--- src/rtl/btn_pkg.sv ---
// Shared definitions for the button event arbiter: parameter defaults,
// event-id width helper and arbiter state encoding.
package btn_pkg;

    localparam int N_BTN_DEF    = 5;
    localparam int TICK_DIV_DEF = 100000;
    localparam int SAMPLES_DEF  = 3;

    typedef enum logic {
        ARB_IDLE,
        ARB_OFFER
    } arb_state_e;

    function automatic int idw(input int n);
        return (n > 2) ? $clog2(n) : 1;
    endfunction

endpackage

--- src/rtl/debounce_lane.sv ---
// One button lane: 2-flop synchronizer, tick-sampled history and hysteresis
// level. 'rise' is combinational so pending can load on the same edge as level.
module debounce_lane
    import btn_pkg::*;
#(
    parameter int SAMPLES = SAMPLES_DEF
) (
    input  logic clk,
    input  logic rst_n,
    input  logic tick,
    input  logic raw,
    output logic level,
    output logic rise
);

    logic               sync1_q;
    logic               sync2_q;
    logic [SAMPLES-1:0] hist_q;
    logic [SAMPLES-1:0] hist_d;
    logic               level_q;
    logic               level_d;

    // Level only moves when the freshly shifted history is unanimous.
    always_comb begin
        hist_d  = hist_q;
        level_d = level_q;
        if (tick) begin
            hist_d = {hist_q[SAMPLES-2:0], sync2_q};
            if (&hist_d) begin
                level_d = 1'b1;
            end else if (~|hist_d) begin
                level_d = 1'b0;
            end
        end
    end

    always_ff @(posedge clk or negedge rst_n) begin
        if (!rst_n) begin
            sync1_q <= 1'b0;
            sync2_q <= 1'b0;
            hist_q  <= '0;
            level_q <= 1'b0;
        end else begin
            sync1_q <= raw;
            sync2_q <= sync1_q;
            hist_q  <= hist_d;
            level_q <= level_d;
        end
    end

    assign level = level_q;
    assign rise  = level_d & ~level_q;

endmodule

--- src/rtl/button_event_arbiter.sv ---
// Debounced push-buttons to a single round-robin press-event stream on a
// valid/ready port, with a sticky overrun flag for presses lost while pending.
module button_event_arbiter
    import btn_pkg::*;
#(
    parameter int N_BTN    = N_BTN_DEF,
    parameter int TICK_DIV = TICK_DIV_DEF,
    parameter int SAMPLES  = SAMPLES_DEF
) (
    input  logic                   clk,
    input  logic                   rst_n,
    input  logic [N_BTN-1:0]       btn_raw,
    output logic [N_BTN-1:0]       btn_level,
    output logic                   evt_valid,
    output logic [idw(N_BTN)-1:0]  evt_id,
    input  logic                   evt_ready,
    output logic                   overrun,
    input  logic                   overrun_clr
);

    localparam int IDW   = idw(N_BTN);
    localparam int CNT_W = (TICK_DIV > 1) ? $clog2(TICK_DIV) : 1;
    localparam logic [CNT_W-1:0] CNT_MAX = CNT_W'(TICK_DIV - 1);

    logic [CNT_W-1:0] cnt_q, cnt_d;
    logic             tick;
    logic [N_BTN-1:0] rise;
    logic [N_BTN-1:0] pending_q, pending_d;
    logic [N_BTN-1:0] consume, drop;
    logic             overrun_q, overrun_d;
    arb_state_e       state_q, state_d;
    logic [IDW-1:0]   id_q, id_d;
    logic [IDW-1:0]   rr_q, rr_d;
    logic [IDW-1:0]   grant_id;
    logic             grant_found;
    logic             hs;

    assign tick  = (cnt_q == CNT_MAX);
    assign cnt_d = tick ? '0 : cnt_q + CNT_W'(1);

    for (genvar i = 0; i < N_BTN; i++) begin : g_lane
        debounce_lane #(.SAMPLES(SAMPLES)) u_lane (
            .clk   (clk),
            .rst_n (rst_n),
            .tick  (tick),
            .raw   (btn_raw[i]),
            .level (btn_level[i]),
            .rise  (rise[i])
        );
    end

    assign hs = (state_q == ARB_OFFER) && evt_ready;

    // A press landing on a lane that is being consumed this cycle re-arms it
    // instead of counting as lost.
    always_comb begin
        consume = '0;
        if (hs) begin
            consume[evt_id] = 1'b1;
        end
        drop      = rise & pending_q & ~consume;
        pending_d = (pending_q & ~consume) | rise;
        overrun_d = (|drop) | (overrun_q & ~overrun_clr);
    end

    always_comb begin
        int idx;
        state_d     = state_q;
        id_d        = id_q;
        rr_d        = rr_q;
        grant_found = 1'b0;
        grant_id    = '0;
        for (int k = 0; k < N_BTN; k++) begin
            idx = int'(rr_q) + k;
            if (idx >= N_BTN) begin
                idx = idx - N_BTN;
            end
            if (!grant_found && pending_q[idx]) begin
                grant_found = 1'b1;
                grant_id    = IDW'(idx);
            end
        end
        case (state_q)
            ARB_IDLE: begin
                if (grant_found) begin
                    state_d = ARB_OFFER;
                    id_d    = grant_id;
                end
            end
            ARB_OFFER: begin
                if (evt_ready) begin
                    state_d = ARB_IDLE;
                    rr_d    = (id_q == IDW'(N_BTN - 1)) ? '0 : id_q + IDW'(1);
                end
            end
            default: state_d = ARB_IDLE;
        endcase
    end

    always_ff @(posedge clk or negedge rst_n) begin
        if (!rst_n) begin
            cnt_q     <= '0;
            pending_q <= '0;
            overrun_q <= 1'b0;
            state_q   <= ARB_IDLE;
            id_q      <= '0;
            rr_q      <= '0;
        end else begin
            cnt_q     <= cnt_d;
            pending_q <= pending_d;
            overrun_q <= overrun_d;
            state_q   <= state_d;
            id_q      <= id_d;
            rr_q      <= rr_d;
        end
    end

    assign evt_valid = (state_q == ARB_OFFER);
    assign evt_id    = id_q;
    assign overrun   = overrun_q;

endmodule

--- config.mk ---
export PLATFORM = ihp-sg13g2
export DESIGN_NAME = button_event_arbiter
export DESIGN_NICKNAME = d
export VERILOG_FILES = /design/src/rtl/btn_pkg.sv /design/src/rtl/debounce_lane.sv /design/src/rtl/button_event_arbiter.sv
export SDC_FILE = /design/constraint.sdc
export NUM_CORES = 1
export LEC_CHECK = 0
export BUFFER_PORTS_ARGS = -buffer_cell sg13g2_buf_4
export CORE_MARGIN = 22
export CORE_UTILIZATION = 40
export DETAILED_ROUTE_END_ITERATION = 10
export GPL_ROUTABILITY_DRIVEN = 0
export PLACE_DENSITY = 0.62
export SETUP_SLACK_MARGIN = 0.05
export SYNTH_ARGS = -nofsm -noshare
export SYNTH_HDL_FRONTEND = slang
export SYNTH_SLANG_ARGS = --single-unit
--- constraint.sdc ---
create_clock -name clk -period 1.67 [get_ports clk]
set_input_delay 0.2505 -clock clk [delete_from_list [all_inputs] [get_ports clk]]
set_output_delay 0.2505 -clock clk [all_outputs]
set_load 0.05 [all_outputs]
### After elaboration in Yosys (flattened, before gate mapping)

Index checks and enable logic that the tools add are counted.

| operators by class | value |
|---|---|
| add/subtract/negate cells | 11 |
| $mul | 0 |
| div/mod/pow operators | 0 |
| order comparisons | 12 |
| equal/unequal tests | 2 |
| shifts and indexed selects | 0 |
| muxes and demuxes | 53 |
| bitwise operators | 19 |
| reduce and logical (&&, ||, !) cells | 23 |

Operators with widths:

| kind | number |
|---|---|
| 32-bit by 5-bit < comparator with 1-bit output, second input constant | 5 |
| 32-bit 2-to-1 mux | 5 |
| 1-bit 2-to-1 mux | 33 |
| 4-bit by 3-bit subtractor with 5-bit output, second input constant | 4 |
| 3-bit 2-to-1 mux | 6 |
| 17-bit by 1-bit adder with 17-bit output, second input constant | 1 |
| 17-bit == test, second input constant | 1 |
| 17-bit 2-to-1 mux | 1 |
| 4-bit by 3-bit greater-or-equal comparator with 1-bit output, second input constant | 4 |
| 5-bit bitwise AND | 3 |
| 1-bit binary-select mux with 3-bit select | 5 |
| 3-bit AND reduction | 5 |
| 3-bit OR reduction | 5 |
| 3-bit by 2-bit adder with 4-bit output, second input constant | 2 |
| 1-bit NOT | 7 |
| 1-bit bitwise AND | 6 |
| 1-bit logical AND | 6 |
| 5-bit 2-to-1 mux | 1 |
| 5-bit NOT | 1 |
| 5-bit bitwise OR | 1 |
| 5-bit OR reduction | 1 |
| 3-bit by 1-bit adder with 4-bit output, second input constant | 1 |
| 3-bit by 3-bit adder with 4-bit output, second input constant | 1 |
| 1-bit zero test | 4 |
| other kinds (10) | 11 |

| storage, ports and cells | value |
|---|---|
| bits in registers | 55 |
| latch bits | 0 |
| RAM bits | 0 |
| bits in read-only memories | 0 |
| input bits | 9 |
| output and inout port bits | 10 |
| memories kept | 0 |

### Depth between registers and ports, before layout

Gate-level depths: netlist of the first run.

| logic depth | value |
|---|---|
| word-level depth | 20 |
| gate-level depth with buffers | 9 |
| gate-level depth less buffers | 6 |

### By module

A second synthesis of the first run with hierarchy kept.

| unflattened totals | value |
|---|---|
| cells, all modules | 305 |
| area, all modules | 5294.1 µm² |

Modules (own cells, without submodules):

| module | instances | cells an instance | area an instance (µm²) |
|---|---|---|---|
| button_event_arbiter | 1 | 230 | 3534.1 |
| debounce_lane | 5 | 15 | 352.0 |

### Worst setup path after synthesis of the first run

OpenSTA, ideal clock, no wires.

| timing path | value |
|---|---|
| path kind | register to register |
| start | register rr_q[2] |
| end | register id_q[1], in the netlist evt_id[1] |
| data arrival time | 1163 ps |
| data required time | 1536 ps |
| setup slack | 373 ps |
| stages on the path, launching flop included | 8 |
| path through | dfrbpq_1 buf_16 mux2_1 or2_1 a21o_1 a221oi_1 a21o_2 a221oi_1 |

| between the ends | value |
|---|---|
| cells in the longest elaborated chain, start to end | 19 |
| elaborated cells on any way between the ends | 53 |
| classes of those cells | 9 x add/sub; 5 x order compare; 30 x mux; 9 x reduce/logical |

Ends and longest elaborated chain:

| element | RTL line | RTL |
|---|---|---|
| start: declaration | button_event_arbiter.sv:33 | `logic [IDW-1:0] rr_q, rr_d;` |
| start signal: assignment | button_event_arbiter.sv:114 | `rr_q <= rr_d;` |
| parallel branches: the longest is 19 deep, another holds 4-bit by 3-bit subtractor with 5-bit output | n/a |  |
| end signal: assignment | button_event_arbiter.sv:113 | `id_q <= id_d;` |
| end: declaration | button_event_arbiter.sv:32 | `logic [IDW-1:0] id_q, id_d;` |

Several ways; the timed one is not identified. The select of a mux whose other input is x is not followed.
A chain may end at the register's enable or synchronous reset.

### Worst setup path after layout of the first run

Same ends and word-level chain as after synthesis.

==> reports/results.txt, run 1 <==
global-route wire length before repair: 14,100 um
# IOs: 19
Multi-input gate area: 2350 sq um
die height: 160 um
clock root cell: buf_4
clock tree buffer depth: 2
Pwr Total: 4010 uW
clock sink count: 55
pwr dens: 689 nW/um^2
final setup fails: 0
vias in the first global route: 2,406
share of cells above drive strength 1: 9.89%
RSZ-0062 raised after global routing: no
IO buf count: 18
initial core utilization: 41.0%
synth warn: 1
busiest grt layer: Metal2
WP data required: 1770 ps
# H-tree levels: 3
drt first pass iters: 4
Worst Setup Path Type: reg2reg
Final Hold Vio Count: 0
CTS tree: built
pin count of the biggest net entering global routing: 9
fillers: 791
Worst-path clk slew: 50 ps
tap cells: 0
leading cell type in the layout, fill and taps excluded: dfrbpq_1
via/cell ratio: 6.86
Area growth syn-to-layout: 8.21%
fin util: 44.3%
diode count: 0
setup_tns: 0 ps
CP max FO: 8
die span in x: 160 um
via count: 2,429
hpwl dp: 6530 um
core area: 13,100 sq um
nature of the critical path endpoint: flip-flop
Antenna Nets Post-Route: 0
Worst-Skew Late Latency: 240 ps
LEAKAGE: 0.483 uW
DR iter-0 viols: 118
Metal4 usage: 0%
Post-route DRC: 0
Slew HR: 88.9%
ranking of synthesized cells by area: dfrbpq_1, mux2_1, o21ai_1
f_max: 0.681 GHz
number of synthesized register bits: 55
Worst-Margin Slew: 279 ps
die area: 25,600 sq um
Post-Syn Area: 5370 sq um
Sequential cell area: 2690 sq um
grt Metal2 use: 12.3%
CP arrival: 1570 ps
Total Routed Length: 8480 um
post-synth cell types: 34
NumNets Final: 364
Metal3 GRT Util: 7.15%
Pins Over Slew Limit: 0
Hold Crit Class: in2reg
grt total ovfl: 0
period utilisation layout: 87.9%
initial antenna violation count: 0
cell taking the most area after synthesis: dfrbpq_1
# rows: 30
MaxCap Viol Count: 0
Mapped Avg Cell Area: 17.2 sq um
status: finished clean
GRT Overall Usage: 4.70%
Yosys top cell area share: 50.2%
Mapped Cells: 312
max-fanout violation count: 0
routed len/inst: 24.0 um
Worst IR Drop VDD: 11,600 uV
worst clock skew: 7.51 ps
post-synthesis sequential area ratio: 50.2%
CP startpoint kind: flip-flop
Mapped Nets: 321
top_reg_cell synth: dfrbpq_1
CTS Buf Count: 9
min Tclk post-route: 1470 ps
commonest non-fill, non-tap cells in the layout: dfrbpq_1, buf_1, buf_4
==> routing by layer <==
layer | routed length, um | vias to the layer above | part of all wire (%)
Metal1 | - | 1233 | -
Metal2 | 4430 | 1125 | 52
Metal3 | 3730 | 71 | 44
Metal4 | 333 | 0 | 3.9
Metal5 | 0 | - | 0
==> cells in the mapped netlist, drive strengths merged (7+ instances only) <==
| master | number |
|---|---|
| nand2b | 8 |
| inv | 19 |
| nor2 | 14 |
| nand4 | 14 |
| or3 | 7 |
| a21o | 7 |
| nand3 | 17 |
| a22oi | 7 |
| nand2 | 18 |
| nor2b | 11 |
| a21oi | 15 |
| nor3 | 14 |
| dfrbpq | 55 |
| o21ai | 26 |
| buf | 20 |
| mux2 | 18 |
| xnor2 | 9 |
==> worst paths after layout <==
kind                            depth (start not counted)  slack, ps                     start                       end
worst max-delay path                                    7        200                   rr_q[2]                 evt_id[1]
worst min-delay path                                    1        100                btn_raw[0]  g_lane[0].u_lane.sync1_q
worst max register to register                          7        200                   rr_q[2]                 evt_id[1]
worst min register to register                          0        190  g_lane[2].u_lane.sync1_q  g_lane[2].u_lane.sync2_q
max in group asynchronous                               3        950                     rst_n    g_lane[2].u_lane.level
min in group asynchronous                               1        230                     rst_n    g_lane[0].u_lane.level
==> critical path: stages, from the launching register on <==
cell and delay (ps):
dfrbpq_1 240, buf_1 180, nor2b_2 210, a22oi_1 90, a221oi_1 210, nor3_2 110, a21o_2 160, a221oi_1 140
==> flip-flops by register name, summed over array words and instances, names as in the netlist <==
name                   cells
evt_id                     3
evt_valid                  1
g_lane.u_lane.hist_q      10
overrun                    1
pending_q                  5
cnt_q                     17
g_lane.u_lane.sync2_q      5
g_lane.u_lane.level        5
g_lane.u_lane.sync1_q      5
rr_q                       3
==> per-stage QoR <==
stage               cells  hold slack, ps  setup WS (ps)  instance area (sq um)
global route          354            69.2           95.1                   5810
global placement      343             185            221                   5660
CTS                   353            86.3            177                   5800
detailed placement    343             186            194                   5660
floorplan             312             184            373                   5370
finish                354             103            203                   5810
==> kinds of logic (layout without fill, tap and decap cells) <==
group	Yosys count	after routing	synth area share, %
mux	18	18	6.08
buf+inv	39	81	6.21
xor+xnor	15	15	4.05
flops	55	55	50.2
simple gates	124	124	21.9
compound gates	61	61	11.6
==> final cells by class <==
| type | instances | share of cell area, % |
|---|---|---|
| inverter | 19 | 1.81 |
| multi-input combinational | 218 | 40.4 |
| sequential | 55 | 46.3 |
| clock inverter | 1 | 0.0936 |
| timing repair buffer | 52 | 9.05 |
| clock buffer | 9 | 2.25 |
==> where the power goes <==
group | internal [uW] | switching [uW]
sequential | 1970 | 147
combinational | 611 | 819
clock | 200 | 259
==> repair_timing <==
item / CTS / global route
resized for setup: 0 / 1
hold buffers: 0 / 0
setup buffers: 0 / 1
endpoints found under the setup margin: 0 / 3
(Power assumes the default switching activity.)
==> run 2, diff against run 1 <==
==> constraint.sdc (replaced) <==
create_clock -name clk -period 1.67 [get_ports clk]
set_input_delay 0.0835 -clock clk [delete_from_list [all_inputs] [get_ports clk]]
set_output_delay 0.0835 -clock clk [all_outputs]
set_load 0.05 [all_outputs]
==> run 2 against run 1 <==
  * Cell count increased by 0.85%
  * First-iteration DRC count increased by 14%
  * Largest power group unchanged
  * Largest cell class unchanged
  * Clock skew decreased by 1.0 ps
  * Non-clock buffer count increased by 3
==> reports/results.txt, run 2 (synthesis gave the netlist of run 1 again) <==
min Tclk post-route: 1510 ps (+46.7 ps)
f_max: 0.660 GHz (-3.1%)
Worst Setup Path Type: reg2reg
Final Hold Vio Count: 0 (unchanged)
clock tree buffer depth: 2 (unchanged)
WP data required: 1770 ps (about the same)
Hold Crit Class: in2async
CTS Buf Count: 9 (unchanged)
routed len/inst: 24.2 um (+0.98%)
hpwl dp: 6620 um (+1.4%)
fillers: 784 (-0.88%)
CP max FO: 8 (unchanged)
nature of the critical path endpoint: flip-flop
Worst-Skew Late Latency: 230 ps (about the same)
via/cell ratio: 6.61 (-3.7%)
tap cells: 0 (unchanged)
grt total ovfl: 0 (unchanged)
worst clock skew: 6.50 ps (-1.01 ps)
GRT Overall Usage: 4.65% (-0.054 points)
# H-tree levels: 3 (unchanged)
Layout Cell Area excl Fill: 5880 sq um (+1.1%)
die height: 160 um (unchanged)
Total Routed Length: 8640 um (+1.8%)
clock root cell: buf_4
Area growth syn-to-layout: 9.39%
LEAKAGE: 0.479 uW (-0.65%)
clock sink count: 55 (unchanged)
pwr dens: 681 nW/um^2 (-1.3%)
Metal2 wire length: 4580 um (+3.5%)
die area: 25,600 sq um (unchanged)
core area: 13,100 sq um (unchanged)
final setup fails: 0 (unchanged)
CP arrival: 1620 ps (+50 ps)
status: finished clean
initial core utilization: 41.0% (unchanged)
Pins Over Slew Limit: 0 (unchanged)
setup_tns: 0 ps (unchanged)
non-filler cells in the finished layout: 357 (+0.85%)
diode count: 0 (unchanged)
Worst-path clk slew: 50 ps (about the same)
Worst IR Drop VDD: 9230 uV (-21%)
max reg flops: 17 (unchanged)
Worst-Margin Slew: 276 ps (-2.43 ps)
Largest regs: cnt_q x17, g_lane.u_lane.hist_q x10
CP startpoint kind: flip-flop
die span in x: 160 um (unchanged)
NumNets Final: 367 (+0.82%)
Metal3 routed WL: 3840 um (+3.1%)
drt first pass iters: 4 (unchanged)
global-route wire length before repair: 13,900 um (-1.1%)
Largest Register: cnt_q
Slew HR: 89.0% (+0.097 points)
R2R cell count: 7 (unchanged)
Post-route DRC: 0 (unchanged)
share of cells above drive strength 1: 10.1% (+0.20 points)
DP Area: 5640 sq um (-0.45%)
commonest non-fill, non-tap cells in the layout: dfrbpq_1, buf_1, buf_4
initial antenna violation count: 0 (unchanged)
# IOs: 19 (unchanged)
vias in the first global route: 2,357 (-2.0%)
via count: 2,359 (-2.9%)
RSZ-0062 raised after global routing: no
IO buf count: 18 (unchanged)
placed cell count: 341 (-0.58%)
CTS tree: built
# rows: 30 (unchanged)
period utilisation layout: 90.7% (+2.8 points)
MaxCap Viol Count: 0 (unchanged)
leading cell type in the layout, fill and taps excluded: dfrbpq_1
DR iter-0 viols: 135 (+14%)
Antenna Nets Post-Route: 0 (unchanged)
pin count of the biggest net entering global routing: 9 (unchanged)
max-fanout violation count: 0 (unchanged)
Metal4 WL: 218 um (-35%)
run 2: worst max-delay path, stage by stage (launching register included):
cell and delay (ps):
dfrbpq_1 260, buf_1 190, nor2b_1 80, a221oi_1 240, nor3_2 130, nor3_1 220
a21o_2 200, a221oi_1 80
run 2: power by group:
group | internal [uW] | total (uW) | switching (uW)
sequential | 1970 | 2100 | 135
clock | 201 | 466 | 265
combinational | 591 | 1430 | 839
run 2: layout make-up:
class	count	area (sq um)	share of cell area (%)
clock inverter	1	5.44	0.0926
clock buffer	9	131	2.22
sequential	55	2690	45.8
inverter	19	105	1.79
timing repair buffer	55	590	10.0
multi-input combinational	218	2350	40.0
run 2: routing by layer:
| layer | vias to the layer above | track usage (%) | share of wire (%) |
|---|---|---|---|
| Metal5 | - | 0 | 0 |
| Metal4 | 0 | 0 | 2.5 |
| Metal3 | 59 | 7.54 | 44 |
| Metal2 | 1067 | 11.5 | 53 |
| Metal1 | 1233 | - | - |
run 2: worst paths after layout:
check	startpoint	slack [ps]	to
min in group clk	overrun_clr	130	overrun
worst min-delay path	rst_n	50	g_lane[0].u_lane.sync2_q
worst min register to register	g_lane[2].u_lane.sync1_q	190	g_lane[2].u_lane.sync2_q
max in group asynchronous	rst_n	1090	g_lane[4].u_lane.level
worst max register to register	rr_q[1]	160	evt_id[1]
worst max-delay path	rr_q[1]	160	evt_id[1]
run 2: stage by stage:
step	power [uW]	hold slack, ps	utilization, %	setup slack [ps]
finish	4000	47.7	44.8	156
global placement	3500	175	43.0	206
global route	4190	32.3	44.8	57.2
floorplan	3210	116	-	373
CTS	3980	42.2	44.7	139
detailed placement	3510	176	43.0	175
run 2: what timing repair did:
| item | in CTS | in global routing |
|---|---|---|
| setup buffers | 0 | 0 |
| hold endpoints to repair | 6 | 0 |
| setup endpoints to repair | 0 | 1 |
| gates resized for setup | 0 | 1 |
| hold buffers | 6 | 0 |
==> run 3, diff against run 2 <==
==> constraint.sdc (replaced) <==
create_clock -name clk -period 1.4 [get_ports clk]
set_input_delay 0.07 -clock clk [delete_from_list [all_inputs] [get_ports clk]]
set_output_delay 0.07 -clock clk [all_outputs]
set_load 0.05 [all_outputs]
==> run 3 against run 2 <==
  * Register-to-register slack worse by 80 ps
  * Worst hold slack better by 62 ps
  * Clock skew is 1.3 ps lower
  * Wire length is 9.8% higher
  * Cell count is 11% higher
  * Combinational power is 43% higher
  * Worst setup slack worse by 81 ps
  * Global-route usage is 0.40 points higher
  * First-iteration DRC count is 16% lower
  * Die area stayed put
  * Count of clock-buffer cells in the layout stayed put
  * Largest cell class unchanged
==> reports/results.txt, run 3 (synthesis gave the netlist of run 1 again) <==
grt total ovfl: 0 (unchanged)
Top delay family on crit path: compound AO/OA/AOI/OAI gates
Hold EP: overrun
DR iter-0 viols: 113 (-16%)
IO buf count: 18 (unchanged)
clock tree buffer depth: 2 (unchanged)
reg-to-reg slack, setup: 70 ps (-80 ps)
global-route wire length before repair: 15,000 um (+8.0%)
worst clock skew: 5.22 ps (-1.28 ps)
Sw Share: 30.7% (-0.24 points)
initial core utilization: 41.0% (unchanged)
hpwl dp: 7290 um (+10%)
# H-tree levels: 3 (unchanged)
# rows: 30 (unchanged)
Max stage delay cell, worst path: dfrbpq_2
share of cells above drive strength 1: 15.6% (+5.5 points)
CTS Buf Count: 9 (unchanged)
Worst-path clk slew: 50 ps (about the same)
status: finished clean
max reg flops: 17 (unchanged)
routed len/inst: 23.8 um (-1.5%)
WP data required: 1500 ps (-270 ps)
min Tclk post-route: 1330 ps (-189 ps)
Worst IR Drop VDD: 11,000 uV (+19%)
die height: 160 um (unchanged)
period utilisation layout: 94.6% (+4.0 points)
pwr dens: 812 nW/um^2 (+19%)
CP arrival: 1420 ps (-200 ps)
diode count: 0 (unchanged)
Seq pwr share: 49.6% (-3.0 points)
Antenna Nets Post-Route: 0 (unchanged)
fillers: 760 (-3.1%)
via/cell ratio: 6.33 (-4.2%)
commonest non-fill, non-tap cells in the layout: buf_1, dfrbpq_1, buf_4
worst r2r src: rr_q[2]
pin count of the biggest net entering global routing: 9 (unchanged)
die area: 25,600 sq um (unchanged)
drt first pass iters: 4 (unchanged)
LEAKAGE: 0.460 uW (-4.0%)
CP max FO: 7 (-1)
worst path bufs/invs: 3 (+2)
initial antenna violation count: 0 (unchanged)
final setup fails: 0 (unchanged)
# IOs: 19 (unchanged)
leading cell type in the layout, fill and taps excluded: buf_1
MaxCap Viol Count: 0 (unchanged)
tap cells: 0 (unchanged)
Final Hold Vio Count: 0 (unchanged)
Slew HR: 90.3% (+1.3 points)
Worst Setup Path Type: reg2reg
clock root cell: buf_4
via count: 2,519 (+6.8%)
Largest Register: cnt_q
f_max: 0.755 GHz (+14%)
Total Routed Length: 9490 um (+9.8%)
core area: 13,100 sq um (unchanged)
Worst-Margin Slew: 243 ps (-33.4 ps)
Largest regs: cnt_q x17, g_lane.u_lane.hist_q x10
Min-Delay Startpoint: overrun_clr
critical path's largest stage delay: 250 ps (about the same)
Pwr Total: 5130 uW (+28%)
GRT Overall Usage: 5.05% (+0.40 points)
combinational share of power: 39.7% (+4.0 points)
Final Hold Slack: 110 ps (+62.4 ps)
CP startpoint kind: flip-flop
Pins Over Slew Limit: 0 (unchanged)
NumNets Final: 408 (+11%)
reported net switching power: 1580 uW (+27%)
depth of the worst hold-timing path: 4
Metal3 routed WL: 4000 um (+4.2%)
RR Endpoint: evt_id[2]
worst path cell trace: buf_8, nor2b_2, o21ai_1, nand4_1, a221oi_1, buf_2, buf_2, o21ai_1, a22oi_1
Hold Crit Class: in2reg
Metal2 wire length: 5170 um (+13%)
clock sink count: 55 (unchanged)
nature of the critical path endpoint: flip-flop
vias in the first global route: 2,506 (+6.3%)
Worst-Skew Late Latency: 230 ps (about the same)
clock group share of total power: 10.7% (-1.0 points)
max-fanout violation count: 0 (unchanged)
CTS tree: built
R2R cell count: 9 (+2)
die span in x: 160 um (unchanged)
Power Internal: 3550 uW (+29%)
Post-route DRC: 0 (unchanged)
Metal4 WL: 322 um (+48%)
RSZ-0062 raised after global routing: yes
Area growth syn-to-layout: 17.7%
run 3: power by group through the flow:
stage / clock, uW / combinational [uW] / sequential (uW)
floorplan: 0 / 1270 / 2560
global placement: 0 / 1790 / 2560
detailed placement: 0 / 1800 / 2550
CTS: 571 / 1850 / 2530
global route: 625 / 2200 / 2560
finish: 550 / 2040 / 2540
run 3: layer usage:
metal / share of wire [%] / up-vias / global-route usage [%]
Metal4: 3.4 / 0 / 0.0711
Metal2: 54 / 1145 / 13.2
Metal5: 0 / - / 0
Metal3: 42 / 56 / 7.59
Metal1: - / 1318 / -
run 3: area by class of cell:
class,instances,area [sq um],share of cell area [%]
Multi-Input combinational cell,218,2370,37.5
Timing Repair Buffer,96,1000,15.9
Clock inverter,1,5.44,0.0861
Inverter,19,109,1.72
Clock buffer,9,131,2.07
Sequential cell,55,2700,42.8
run 3: how the worst max path moves through the flow:
stage | from | end | depth (start not counted)
final | rr_q[2] | evt_id[2] | 9
after CTS | rr_q[0] | evt_id[1] | 8
after detailed placement | rr_q[2] | evt_id[1] | 7
after global placement | rr_q[2] | evt_id[0] | 9
after floorplan | rr_q[2] | evt_id[1] | 7
after global routing | rr_q[2] | evt_id[0] | 9
run 3: worst min-delay path: cells and delay by family:
family        cells  cell delay [ps]
simple gates      3              140
buf+inv           1               60
run 3: per-stage QoR:
| step | instance area (sq um) | setup slack, ps | TNS [ps] | cells | utilization [%] |
|---|---|---|---|---|---|
| 6_report | 6320 | 74.9 | 0 | 398 | 48.2 |
| 3_5_place_dp | 5840 | -7.31 | -7.31 | 362 | 44.5 |
| 4_1_cts | 6090 | 61.9 | 0 | 379 | 46.4 |
| 3_3_place_gp | 5840 | 17.5 | 0 | 362 | 44.5 |
| 2_1_floorplan | 5370 | 103 | 0 | 312 | - |
| 5_1_grt | 6320 | 8.28 | 0 | 398 | 48.2 |
run 3: repair_timing:
| item | CTS | global route |
|---|---|---|
| hold buffers | 6 | 1 |
| endpoints found under the hold margin | 6 | 1 |
| setup buffers | 1 | 18 |
| setup endpoints to repair | 4 | 19 |
| pin swaps | 1 | 11 |
| gates resized for setup | 4 | 17 |
